$ cat src/rtl/seq_alu.sv
// Sequential ALU: single-cycle logic/arith ops and a WIDTH-cycle shift-add multiplier.
// Results are held in an output register until the consumer takes them with Out_Ready.
module seq_alu #(
  parameter int WIDTH = 16
) (
  input  logic             Clk,
  input  logic             Reset_n,
  input  logic             In_Valid,
  output logic             In_Ready,
  input  logic [2:0]       Fn,
  input  logic [WIDTH-1:0] A,
  input  logic [WIDTH-1:0] B,
  output logic [WIDTH-1:0] Out,
  output logic             Out_Valid,
  input  logic             Out_Ready,
  output logic [2:0]       NZP,
  output logic             C,
  output logic             V
);

  localparam int CW = $clog2(WIDTH + 1);

  typedef enum logic {IDLE, BUSY} state_t;

  state_t         state, state_n;
  logic [WIDTH-1:0] mcand, mcand_n, mplier, mplier_n, acc, acc_n;
  logic [CW-1:0]  cnt, cnt_n;
  logic [WIDTH-1:0] out_n;
  logic           valid_n, c_n, v_n;
  logic [2:0]     nzp_n;

  logic [WIDTH-1:0] alu_res;
  logic             alu_c, alu_v;
  logic [WIDTH:0]   sum;
  logic [WIDTH-1:0] diff;
  logic             accept;

  assign In_Ready = Reset_n & (state == IDLE) & (~Out_Valid | Out_Ready);
  assign accept   = In_Valid & In_Ready;
  assign sum      = {1'b0, A} + {1'b0, B};
  assign diff     = A - B;

  always_comb begin
    alu_res = '0;
    alu_c   = 1'b0;
    alu_v   = 1'b0;
    case (Fn)
      3'b000: begin
        alu_res = sum[WIDTH-1:0];
        alu_c   = sum[WIDTH];
        alu_v   = (A[WIDTH-1] == B[WIDTH-1]) && (sum[WIDTH-1] != A[WIDTH-1]);
      end
      3'b001: alu_res = A & B;
      3'b010: alu_res = ~A;
      3'b011: alu_res = A;
      3'b100: begin
        alu_res = diff;
        alu_c   = (A >= B);
        alu_v   = (A[WIDTH-1] != B[WIDTH-1]) && (diff[WIDTH-1] != A[WIDTH-1]);
      end
      3'b101: alu_res = A | B;
      3'b110: alu_res = A ^ B;
      3'b111: alu_res = '0;
    endcase
  end

  always_comb begin
    state_n  = state;
    mcand_n  = mcand;
    mplier_n = mplier;
    acc_n    = acc;
    cnt_n    = cnt;
    out_n    = Out;
    c_n      = C;
    v_n      = V;
    valid_n  = Out_Valid & ~Out_Ready;
    case (state)
      IDLE: begin
        if (accept) begin
          if (Fn == 3'b111) begin
            state_n  = BUSY;
            mcand_n  = A;
            mplier_n = B;
            acc_n    = '0;
            cnt_n    = '0;
          end else begin
            out_n   = alu_res;
            c_n     = alu_c;
            v_n     = alu_v;
            valid_n = 1'b1;
          end
        end
      end
      BUSY: begin
        // WIDTH iteration edges, then one more edge to publish the product
        if (cnt == CW'(WIDTH)) begin
          out_n   = acc;
          c_n     = 1'b0;
          v_n     = 1'b0;
          valid_n = 1'b1;
          state_n = IDLE;
        end else begin
          if (mplier[0]) acc_n = acc + mcand;
          mcand_n  = mcand << 1;
          mplier_n = mplier >> 1;
          cnt_n    = cnt + 1'b1;
        end
      end
      default: state_n = IDLE;
    endcase
    if (out_n[WIDTH-1])   nzp_n = 3'b100;
    else if (out_n == '0) nzp_n = 3'b010;
    else                  nzp_n = 3'b001;
  end

  always_ff @(posedge Clk) begin
    if (!Reset_n) begin
      state     <= IDLE;
      mcand     <= '0;
      mplier    <= '0;
      acc       <= '0;
      cnt       <= '0;
      Out       <= '0;
      NZP       <= 3'b010;
      C         <= 1'b0;
      V         <= 1'b0;
      Out_Valid <= 1'b0;
    end else begin
      state     <= state_n;
      mcand     <= mcand_n;
      mplier    <= mplier_n;
      acc       <= acc_n;
      cnt       <= cnt_n;
      Out       <= out_n;
      NZP       <= nzp_n;
      C         <= c_n;
      V         <= v_n;
      Out_Valid <= valid_n;
    end
  end

endmodule

$ cat config.mk
export PLATFORM = ihp-sg13g2
export DESIGN_NAME = seq_alu
export DESIGN_NICKNAME = d
export VERILOG_FILES = /design/src/rtl/seq_alu.sv
export SDC_FILE = /design/constraint.sdc
export NUM_CORES = 1
export LEC_CHECK = 0
export ABC_AREA = 1
export BUFFER_PORTS_ARGS = -buffer_cell sg13g2_buf_2
export CAP_MARGIN = 10
export CORE_ASPECT_RATIO = 0.6
export CORE_UTILIZATION = 60
export CTS_CLUSTER_DIAMETER = 150
export CTS_CLUSTER_SIZE = 7
export DETAILED_ROUTE_END_ITERATION = 10
export GPL_ROUTABILITY_DRIVEN = 0
export PLACE_DENSITY_LB_ADDON = 0.15
export SLEW_MARGIN = 10
export SYNTH_ARGS = -nofsm -noshare
export SYNTH_HDL_FRONTEND = slang
export SYNTH_SLANG_ARGS = --single-unit
$ cat constraint.sdc
create_clock -name Clk -period 6.21 [get_ports Clk]
set_input_delay 1.242 -clock Clk [delete_from_list [all_inputs] [get_ports Clk]]
set_output_delay 1.242 -clock Clk [all_outputs]
set_load 0.005 [all_outputs]
# Word-level counts from Yosys, hierarchy flattened
# Index checks and enable logic that the tools add are counted.
[op_classes] n_reduce_logical=8 muxes=41 order_cmp=1 bitwise_logic=13 n_addsub=4 eq_ne=18
[op_table] op="$mux W16" count=13
[op_table] op="$pmux W16 S2" count=4
[op_table] op="$pmux W16 S7" count=1
[op_table] op="$add A16 B16 Y17" count=1
[op_table] op="$add A16 B16 Y16" count=1
[op_table] op="$and A16 B16 Y16" count=1
[op_table] op="$ge A16 B16 Y1" count=1
[op_table] op="$logic_not A16 Y1" count=1
[op_table] op="$not A16 Y16" count=1
[op_table] op="$or A16 B16 Y16" count=1
[op_table] op="$sub A16 B16 Y16" count=1
[op_table] op="$xor A16 B16 Y16" count=1
[op_table] op="$mux W5" count=3
[op_table] op="$eq A3 B3 Y1 const B" count=4
[op_table] op="$pmux W1 S2" count=6
[op_table] op="$mux W1" count=11
[op_table] op="$pmux W5 S2" count=1
[op_table] op="$eq A3 B2 Y1 const B" count=2
[op_table] op="$ne A2 B1 Y1 const B" count=3
[op_table] op="$ne A2 B2 Y1 const B" count=3
[op_table] op="$reduce_and A3 Y1" count=2
[op_table] op="$add A5 B1 Y5 const B" count=1
[op_table] op="$eq A5 B5 Y1 const B" count=1
[op_table] op="$and A1 B1 Y1" count=4
[op_table] op="other kinds (11)" count=17
[totals] output_inout_bits=23 regBits=76 inputBits=39

# Longest topological paths before layout
# Gate-level depths: netlist (run 1).
[depth] ltp_word=9 ltp_mapped=28 mapped_depth_nobuf=28

# Worst setup path after synthesis (run 1)
# OpenSTA, ideal clock, no wires.
[synth_path] path_type="input to register" from="input port Reset_n" to="register NZP[1]" setup_time_ns=0.116 setup_slack_ns=3.258 t_arrival_ns=2.836 path_stages=25 cell_sequence="buf_16 -> inv_8 -> nor3_2 -> nand2_2 -> nor2_2 -> inv_4 -> buf_8 -> nor3_2 -> nand3_1 -> nand2b_2 -> nand2_2 -> nor2_2 -> nand3_1 -> nor2_1 -> nor2b_2 -> nand2_2 -> nor2b_2 -> nand2_2 -> nor2_2 -> nand2_2 -> nor2_2 -> nand2_2 -> nor2_2 -> nand2_2 -> nand2_2"
[synth_via] elab_chain_len=8
[synth_rtl] element="from (decl)" line_no="7" text="input logic Reset_n,"
[synth_rtl] element="$and A1 B1 Y1 * (2 in series)" line_no="38" text="assign In_Ready = Reset_n & (state == IDLE) & (~Out_Valid | Out_Ready);"
[synth_rtl] element="named net In_Ready" line_no="9" text="output logic In_Ready,"
[synth_rtl] element="$and A1 B1 Y1 *" line_no="39" text="assign accept = In_Valid & In_Ready;"
[synth_rtl] element="$mux W16 *" line_no="79" text="if (accept) begin"
[synth_rtl] element="$pmux W16 S2 *" line_no="77" text="case (state)"
[synth_rtl] element="$logic_not A16 Y1" line_no="112" text="else if (out_n == '0) nzp_n = 3'b010;"
[synth_rtl] element="$mux W2" line_no="112"
[synth_rtl] element="$mux W3 *" line_no="111" text="if (out_n[WIDTH-1]) nzp_n = 3'b100;"
[synth_rtl] element="to (signal assigned)" line_no="135" text="NZP <= nzp_n;"
[synth_rtl] element="to (decl)" line_no="16" text="output logic [2:0] NZP,"
# The timed path passes the listed nets; every way through them passes the cells marked *.
# A chain may end at the register's enable or synchronous reset.

# Worst setup path in the final report (run 1)
[layout_path] from="input port Reset_n" to="register NZP[0]"
[layout_via] elab_chain_len=7 elab_cells_between_ends=9
[layout_rtl] element="$and A1 B1 Y1 (2 in series)" line_no="38"
[layout_rtl] element="$and A1 B1 Y1" line_no="39"
[layout_rtl] element="$mux W16" line_no="79"
[layout_rtl] element="$pmux W16 S2" line_no="77"
[layout_rtl] element="$logic_not A16 Y1" line_no="112"
[layout_rtl] element="$mux W2" line_no="112"
# Parallel ways exist; a longest one is shown, timed or not.

==> flow_metrics.py, run 1 <==
metrics = {
    "run_status": {
        "status": "finished, violations left",
        "failed_checks": "max-fanout violations",
    },
    "timing": {
        "finClkSkew_ns": 0.00824,
        "fin_hold_ws_ns": 0.304,
        "period_share": 0.513,
        "rsz0062_at_grt": "no",
        "finalSetupViolCount": 0,
        "setup_tns_ns": 0,
        "fmax_ghz": 0.314,
        "worst_slew_pin_slew_ns": 0.491,
        "maxSlewHeadroom": 0.804,
        "drv_slew": 0,
        "drv_fanout": 1,
        "final_hold_viol_count": 0,
        "worst_slack_ns": 3.02,
        "period_minus_slack_ns": 3.19,
    },
    "worst_setup_path": {
        "crit_arrival_ns": 3.37,
        "crit_type": "in -> reg",
        "rrSetupSlack_ns": 3.77,
        "setup.worst_path.start_class": "primary input",
        "required_ns": 6.39,
        "cp-end-kind": "register",
        "path_max_fanout": 8,
    },
    "clocking": {
        "cts_tree": "built",
        "ctsRootBufferMaster": "buf_8",
        "numClockSinks": 75,
        "numCtsBuffers": 17,
        "post_cts_resized": 0,
        "cts_setup_buffers": 0,
        "clk_pin_slew_ns": 0.03,
        "hold_buffers": 0,
        "htree_num_levels": 4,
        "clock_path_buffers": 2,
        "clock_latency_ns": 0.29,
    },
    "routing": {
        "drtIter0Drc": 468,
        "avgViaCountPerCell": 5.79,
        "drt_wl_total_um": 26000,
        "postRouteAntennaNets": 0,
        "wl_per_cell_um": 21.7,
        "num_vias": 6928,
        "drcViolationCount": 0,
        "firstDrtPassIters": 5,
    },
    "finish": {
        "nets": 1232,
        "final_cell_area_sq_um": 13600,
        "diodes": 0,
        "drive_above_1_share": 0.144,
        "n_fill_cell": 1035,
        "area_growth_pct": 14.4,
    },
    "global_route": {
        "grt_overflow": 0,
        "track_usage": 0.115,
        "grt_pass1_vias": 7157,
        "grt_max_degree": 17,
        "antenna_found_initial": 0,
        "grt_pass1_wl_um": 42500,
    },
    "floorplan": {
        "die_area_sq_um": 31200,
        "well_tap_count": 0,
        "dieHeight_um": 144,
        "core_area_sq_um": 19200,
        "initial_core_util": 0.620,
        "die_w_um": 217,
        "design.portCount": 62,
        "rows": 28,
    },
    "yosys": {
        "synth-seq-area-share": 0.309,
        "yosys-top-cells-area": "dfrbpq_1 (31%), nand2_1 (13%), a21oi_1 (9.8%)",
        "synth_seq_cells": 75,
        "yosys_warnings": 1,
        "synth_top_area_frac": 0.309,
        "avgSynthCellArea_sq_um": 11.5,
        "synthesis.area_sq_um": 11900,
        "syn_inst": 1034,
        "synth_cell_types": 34,
        "yosysTopAreaCell": "dfrbpq_1",
    },
    "place": {
        "dp_hpwl_um": 21500,
        "dp_slack_ns": 2.75,
        "placed_area_sq_um": 12800,
        "placement.io_buffers": 61,
    },
    "power": {
        "p_leak_nw": 408,
        "p_total_mw": 1.44,
        "power_density_nw_per_um2": 106,
        "peakVddDrop_v": 0.00136,
    },
    "hold_path": {
        "min-delay-path-class": "reg -> reg",
    },
    "run": {
        "cap_violations": 0,
    },
}
==> through the flow <==
step | utilization | std cells
after floorplan | - | 1108
after global placement | 0.669 | 1174
after detailed placement | 0.669 | 1174
after CTS | 0.709 | 1196
after global routing | 0.709 | 1196
final | 0.709 | 1196
==> logic make-up after synthesis <==
family                 synth area share
other                          0.000611
flip-flops                        0.309
AO/OA/AOI/OAI                     0.182
buffers and inverters             0.104
XOR/XNOR                         0.0147
AND/OR/NAND/NOR                   0.389
==> critical path, stage by stage <==
cell      delay, ns
buf_2          0.13
inv_8          0.05
nor3_2         0.12
nand2_2        0.08
nor2_2         0.20
buf_1          0.23
nand2b_2       0.07
o21ai_1        0.13
nand2_1        0.07
nor2b_1        0.06
nand2_1        0.07
nor2_2         0.05
nand3_1        0.08
nor2_1         0.08
nor2b_2        0.16
nand3_1        0.10
nor2_1         0.07
nand2_1        0.08
nor2_2         0.06
nand2_2        0.05
nor2b_2        0.05
nand2_1        0.06
nand2_2        0.04
nor2b_2        0.03
==> cell usage in the layout, fill, tap and decap left out, types with 7 or more instances in the layout <==
cell	n
a21oi_1	128
xnor2_1	7
nand2_1	210
nor2b_1	13
a22oi_1	35
nor2_1	114
dfrbpq_1	75
buf_2	61
nor2_2	15
nand2_2	53
tiehi	75
buf_16	16
o21ai_1	58
nand3b_1	9
nor3_1	14
nand2b_1	15
nand3_1	83
nor2b_2	8
buf_1	52
inv_1	118
==> sequential cells by signal (all words and copies together), names as in the netlist <==
register and count:
NZP 2, acc 16, mplier 16, mcand 16, C 1, V 1
Out 16, state 1, Out_Valid 1, cnt 5
==> worst paths after layout <==
| check | start | endpoint | depth (start not counted) |
|---|---|---|---|
| hold reg to reg | acc[0] | acc[0] | 2 |
| setup / recovery | Reset_n | NZP[0] | 24 |
| setup reg to reg | state | NZP[0] | 23 |
| hold / removal | acc[0] | acc[0] | 2 |
==> cells in the mapped netlist, drive strengths merged <==
library cell	count
a21o	1
a21oi	132
a221oi	2
a22oi	35
and2	3
buf	47
dfrbpq	75
inv	122
nand2	263
nand2b	17
nand3	83
nand3b	9
nand4	3
nor2	129
nor2b	21
nor3	17
o21ai	58
or2	4
tiehi	1
xnor2	7
xor2	5
==> report_power, final <==
| part | switching [mW] | total [mW] | internal (mW) |
|---|---|---|---|
| Clock | 0.164 | 0.551 | 0.387 |
| Combinational | 0.126 | 0.197 | 0.0703 |
| Sequential | 0.0102 | 0.688 | 0.678 |
==> layout make-up <==
cell class / instances / area, sq um / area share
multi-input cells: 789 / 6960 / 0.512
flip-flops and latches: 75 / 3670 / 0.270
repair buffers: 113 / 931 / 0.0685
clock buffers: 17 / 749 / 0.0552
inverters: 122 / 702 / 0.0517
tie cells: 75 / 544 / 0.0401
clock inverters: 5 / 27.2 / 0.00200
==> metal layers <==
layer   track usage  wire [um]
Metal5            0          0
Metal4      0.00149        829
Metal3        0.205      13000
Metal2        0.261      12200
Note: power is estimated with default switching activity, not from simulation.
==> inputs of run 2 (changes only) <==
--- a/config.mk
+++ b/config.mk
@@ -5,7 +5,7 @@
 export SDC_FILE = /design/constraint.sdc
 export NUM_CORES = 1
 export LEC_CHECK = 0
-export ABC_AREA = 1
+export ABC_AREA = 0
 export BUFFER_PORTS_ARGS = -buffer_cell sg13g2_buf_2
 export CAP_MARGIN = 10
 export CORE_ASPECT_RATIO = 0.6
==> constraint.sdc (replaced) <==
create_clock -name Clk -period 3.3 [get_ports Clk]
set_input_delay 0.66 -clock Clk [delete_from_list [all_inputs] [get_ports Clk]]
set_output_delay 0.66 -clock Clk [all_outputs]
set_load 0.005 [all_outputs]
==> run 2 against run 1 <==
Against the previous run: the run still ends with max-fanout violations unresolved; core utilization decreased by 1.7 points; critical path depth decreased by 11; flip-flop and latch count unchanged; hold slack got worse by 0.0069 ns; sequential power increased by 87%; clock skew decreased by 0.0018 ns; global-route usage increased by 1.3 points; clock power increased by 91%; register-to-register slack got worse by 3.0 ns; critical endpoint unchanged; largest cell class unchanged.
==> flow_metrics.py, run 2 <==
metrics = {
    "routing": {
        "drtIter0Drc": 731,
        "drcViolationCount": 0,
        "num_vias": 8547,
        "wl_metal2_um": 15300,
        "avgViaCountPerCell": 6.66,
        "drt_wl_total_um": 33800,
        "dr_wl_metal3_um": 16700,
        "postRouteAntennaNets": 0,
        "wl_per_cell_um": 26.4,
        "metal4_wirelength_um": 1770,
        "firstDrtPassIters": 5,
    },
    "worst_setup_path": {
        "setup.worst_path.start_class": "primary input",
        "path_max_fanout": 5,
        "cp-end-kind": "register",
        "crit_type": "in -> reg",
        "required_ns": 3.48,
        "crit_arrival_ns": 2.98,
    },
    "yosys": {
        "synth-seq-area-share": 0.266,
        "synth_top_area_frac": 0.266,
        "yosys_warnings": 1,
        "synth_seq_cells": 75,
        "avgSynthCellArea_sq_um": 11.9,
        "syn_inst": 1158,
        "synthesis.area_sq_um": 13800,
        "yosysTopAreaCell": "dfrbpq_1",
        "synth_commonest_cells": "nor2_1 (143), nand2_1 (136), a21oi_1 (117), o21ai_1 (117), buf_1 (116)",
        "yosys-top-cells-area": "dfrbpq_1 (27%), a21oi_1 (7.7%), o21ai_1 (7.7%)",
        "synth.most_common_cell": "nor2_1",
        "synth_cell_types": 33,
        "synth-main-ff-cell": "dfrbpq_1",
    },
    "power": {
        "power_density_nw_per_um2": 182,
        "intPower_mw": 2.17,
        "power_frac_comb": 0.162,
        "seqPwrFrac": 0.463,
        "power_switching_mw": 0.624,
        "p_total_mw": 2.79,
        "clkPwrFrac": 0.375,
        "p_leak_nw": 492,
        "peakVddDrop_v": 0.00508,
        "sw_frac_of_total": 0.224,
    },
    "finish": {
        "n_fill_cell": 1183,
        "area_growth_pct": 11.1,
        "nets": 1319,
        "seq_area_sq_um": 3670,
        "final_cell_mix": "nor2_1 (143), nand2_1 (136), o21ai_1 (117), a21oi_1 (117), buf_1 (97)",
        "multiInputGateArea_sq_um": 8870,
        "layout_commonest_cell": "nor2_1",
        "drive_above_1_share": 0.0655,
        "diodes": 0,
        "final_cell_area_sq_um": 15300,
        "instances_no_fill": 1283,
    },
    "floorplan": {
        "die_w_um": 231,
        "design.portCount": 62,
        "rows": 30,
        "die_area_sq_um": 35200,
        "initial_core_util": 0.623,
        "core_area_sq_um": 22200,
        "well_tap_count": 0,
        "dieHeight_um": 152,
    },
    "timing": {
        "period_minus_slack_ns": 2.80,
        "rsz0062_at_grt": "no",
        "period_share": 0.849,
        "final_hold_viol_count": 0,
        "drv_slew": 0,
        "maxSlewHeadroom": 0.833,
        "finalSetupViolCount": 0,
        "drv_fanout": 1,
        "worst_slew_pin_slew_ns": 0.418,
        "fmax_ghz": 0.357,
        "worst_slack_ns": 0.498,
        "setup_tns_ns": 0,
        "finClkSkew_ns": 0.00641,
    },
    "clocking": {
        "clock_path_buffers": 2,
        "ctsRootBufferMaster": "buf_8",
        "numClockSinks": 75,
        "htree_num_levels": 4,
        "clock_latency_ns": 0.30,
        "clk_pin_slew_ns": 0.03,
        "numCtsBuffers": 17,
        "cts_setup_buffers": 0,
        "cts_tree": "built",
        "post_cts_resized": 0,
        "hold_buffers": 0,
    },
    "global_route": {
        "grt_pass1_wl_um": 53900,
        "grt_pass1_vias": 8349,
        "antenna_found_initial": 0,
        "grt_max_degree": 17,
        "track_usage": 0.128,
        "grt_overflow": 0,
    },
    "place": {
        "placement.io_buffers": 61,
        "dp_slack_ns": 0.255,
        "dp_hpwl_um": 27100,
        "placed_cells": 1261,
        "placed_area_sq_um": 14600,
    },
    "run_status": {
        "status": "finished, violations left",
        "failed_checks": "max-fanout violations",
    },
    "hold_path": {
        "min-delay-path-class": "reg -> reg",
    },
    "run": {
        "cap_violations": 0,
    },
}
## run 2: cell count changes after synthesis, sizes merged, moves of 19 or more
| cell | previous run | this run |
|---|---|---|
| a221oi | 2 | 42 |
| buf | 47 | 131 |
| a21o | 1 | 35 |
| inv | 122 | 34 |
| nand3 | 83 | 38 |
| xnor2 | 7 | 32 |
| nand2 | 263 | 136 |
| o21ai | 58 | 117 |
| and2 | 3 | 36 |
| mux2 | 0 | 19 |
## run 2: logic make-up (layout without fill, tap and decap cells)
group	Yosys count	in the layout	share of synthesized area
and+or+nand+nor	511	511	0.315
muxes	19	19	0.0250
AOI/OAI and AO/OA	341	341	0.254
DFF	75	75	0.266
other	1	75	0.000526
xor gates and xnor gates	46	46	0.0484
buffers and inverters	165	216	0.0901
## run 2: per-stage QoR
step / util / hold WS (ns)
final: 0.692 / 0.297
after global routing: 0.692 / 0.320
after CTS: 0.692 / 0.299
after detailed placement: 0.657 / 0.289
after global placement: 0.657 / 0.283
after floorplan: - / 0.273
## run 2: worst paths after layout
kind | startpoint | endpoint | slack (ns) | cells past startpoint
worst max-delay path | B[0] | NZP[0] | 0.50 | 13
worst min-delay path | mplier[8] | mplier[8] | 0.30 | 2
worst max register to register | state | NZP[0] | 0.81 | 14
worst min register to register | mplier[8] | mplier[8] | 0.30 | 2
## run 2: power groups by stage
stage | clock, mW | sequential, mW | combinational [mW]
floorplan | 0 | 1.29 | 0.324
global placement | 0 | 1.30 | 0.428
detailed placement | 0 | 1.30 | 0.435
CTS | 1.06 | 1.29 | 0.438
global route | 1.10 | 1.29 | 0.496
finish | 1.05 | 1.29 | 0.453
## run 2: cell type report
cell class	count	area share
Clock buffer	17	0.0489
Clock inverter	5	0.00178
Inverter	34	0.0121
Multi-Input combinational cell	917	0.579
Sequential cell	75	0.240
Tie cell	75	0.0355
Timing Repair Buffer	160	0.0836
## run 2: per-layer routing
metal,up-vias,part of all wire,GRT usage
Metal1,4215,-,-
Metal2,3944,0.45,0.297
Metal3,376,0.49,0.221
Metal4,12,0.052,0.00175
Metal5,-,0.0025,0
## run 2: worst max-delay path: stages
cell and delay [ns]:
buf_2 0.06, a21o_1 0.13, a221oi_1 0.30, or4_1 0.19
and3_1 0.21, o21ai_1 0.17, or4_1 0.26, a221oi_1 0.34
or2_2 0.21, a221oi_1 0.08, a221oi_1 0.16, a21o_1 0.16
a21oi_1 0.06
==> inputs of run 3 (changes only) <==
--- a/config.mk
+++ b/config.mk
@@ -5,7 +5,7 @@
 export SDC_FILE = /design/constraint.sdc
 export NUM_CORES = 1
 export LEC_CHECK = 0
-export ABC_AREA = 0
+export ABC_AREA = 1
 export BUFFER_PORTS_ARGS = -buffer_cell sg13g2_buf_2
 export CAP_MARGIN = 10
 export CORE_ASPECT_RATIO = 0.6
==> constraint.sdc (replaced) <==
create_clock -name Clk -period 2.6 [get_ports Clk]
set_input_delay 0.52 -clock Clk [delete_from_list [all_inputs] [get_ports Clk]]
set_output_delay 0.52 -clock Clk [all_outputs]
set_load 0.005 [all_outputs]
==> run 3 against run 2 <==
Against the previous run: the run still ends with max-fanout violations unresolved; flip-flop and latch count stayed put; count of clock-buffer cells in the layout stayed put; final cell count is 6.2% lower; core utilization is 2.0 points higher.
==> flow_metrics.py, run 3 (synthesis gave the netlist of run 1 again) <==
metrics = {
    "routing": {
        "metal4_wirelength_um": 1130,
        "drtIter0Drc": 537,
        "wl_per_cell_um": 22.4,
        "postRouteAntennaNets": 0,
        "dr_wl_metal3_um": 13200,
        "drt_wl_total_um": 26900,
        "wl_metal2_um": 12500,
        "avgViaCountPerCell": 5.94,
        "num_vias": 7140,
        "firstDrtPassIters": 6,
        "drcViolationCount": 0,
    },
    "global_route": {
        "grt_pass1_wl_um": 43700,
        "grt_overflow": 0,
        "track_usage": 0.119,
        "antenna_found_initial": 0,
        "grt_max_degree": 17,
        "grt_pass1_vias": 7202,
    },
    "timing": {
        "fin_hold_ws_ns": 0.313,
        "setup_tns_ns": 0,
        "finClkSkew_ns": 0.00413,
        "finalSetupViolCount": 0,
        "drv_slew": 0,
        "period_share": 0.907,
        "final_hold_viol_count": 0,
        "worst_slew_pin_slew_ns": 0.493,
        "drv_fanout": 1,
        "maxSlewHeadroom": 0.803,
        "rsz0062_at_grt": "no",
        "fmax_ghz": 0.424,
        "period_minus_slack_ns": 2.36,
    },
    "run": {
        "cap_violations": 0,
    },
    "worst_setup_path": {
        "path_max_fanout": 8,
        "crit_type": "in -> reg",
        "required_ns": 2.78,
        "crit_arrival_ns": 2.54,
        "rrSetupSlack_ns": 0.40,
        "setup.worst_path.start_class": "primary input",
        "cp-end-kind": "register",
    },
    "hold_path": {
        "min-delay-path-class": "reg -> reg",
    },
    "floorplan": {
        "die_area_sq_um": 31200,
        "core_area_sq_um": 19200,
        "well_tap_count": 0,
        "dieHeight_um": 144,
        "initial_core_util": 0.620,
        "rows": 28,
        "die_w_um": 217,
        "design.portCount": 62,
    },
    "clocking": {
        "clock_path_buffers": 2,
        "ctsRootBufferMaster": "buf_8",
        "htree_num_levels": 4,
        "hold_buffers": 0,
        "cts_setup_buffers": 0,
        "numClockSinks": 75,
        "cts_tree": "built",
        "post_cts_resized": 0,
        "numCtsBuffers": 17,
        "clk_pin_slew_ns": 0.03,
        "clock_latency_ns": 0.29,
    },
    "finish": {
        "area_growth_pct": 14.9,
        "diodes": 0,
        "utilization": 0.712,
        "nets": 1239,
        "layout_commonest_cell": "nand2_1",
        "final_cell_mix": "nand2_1 (210), a21oi_1 (128), inv_1 (118), nor2_1 (114), nand3_1 (83)",
        "drive_above_1_share": 0.144,
    },
    "power": {
        "p_total_mw": 3.43,
        "p_leak_nw": 406,
        "peakVddDrop_v": 0.00916,
        "power_density_nw_per_um2": 252,
    },
    "place": {
        "dp_hpwl_um": 22100,
        "placement.io_buffers": 61,
    },
    "run_status": {
        "status": "finished, violations left",
        "failed_checks": "max-fanout violations",
    },
}
-- run 3: power by group --
part	switching (mW)	internal, mW	total [mW]
registers	0.0243	1.62	1.64
clock network	0.390	0.925	1.31
logic	0.305	0.170	0.475
total	0.719	2.71	3.43
-- run 3: per-layer routing --
metal,up-vias,share of wire,track usage
Metal5,-,0.0055,0
Metal1,3672,-,-
Metal2,3203,0.46,0.278
Metal4,12,0.042,0.000149
Metal3,253,0.49,0.208
-- run 3: critical path: stages --
cell and delay (ns):
buf_2 0.06, inv_2 0.05, nand2_1 0.08, nor2_2 0.13, inv_4 0.04, buf_1 0.22, a22oi_1 0.11, nor3_1 0.15
nor2b_1 0.13, nand2_1 0.11, nand2b_1 0.08, nand2_1 0.06, nor2_1 0.07, nor2b_2 0.14, nand3_1 0.11, nor2_1 0.08
nand2_1 0.08, nor2_2 0.07, nand2_2 0.05, nor2b_2 0.05, nand2_1 0.07, nand2_2 0.04, nor2b_2 0.03
-- run 3: worst paths after layout --
path,startpoint,to,cells after the start
setup reg to reg,state,NZP[0],22
setup / recovery,Fn[1],NZP[0],23
hold / removal,C,C,2
hold reg to reg,C,C,2
-- run 3: metrics by stage --
step                      instances  instance area [sq um]  setup slack [ns]
after floorplan                1108                  12400             0.370
after global placement         1181                  12900             0.112
after detailed placement       1181                  12900            0.0776
after CTS                      1203                  13600             0.366
after global routing           1203                  13600             0.162
final                          1203                  13600             0.241
-- run 3: cell type report --
class,instances,area (sq um)
inverter,122,702
multi-input combinational,789,6960
clock inverter,5,27.2
sequential,75,3670
fill,1021,5510
tie,75,544
clock buffer,17,749
timing repair buffer,120,983
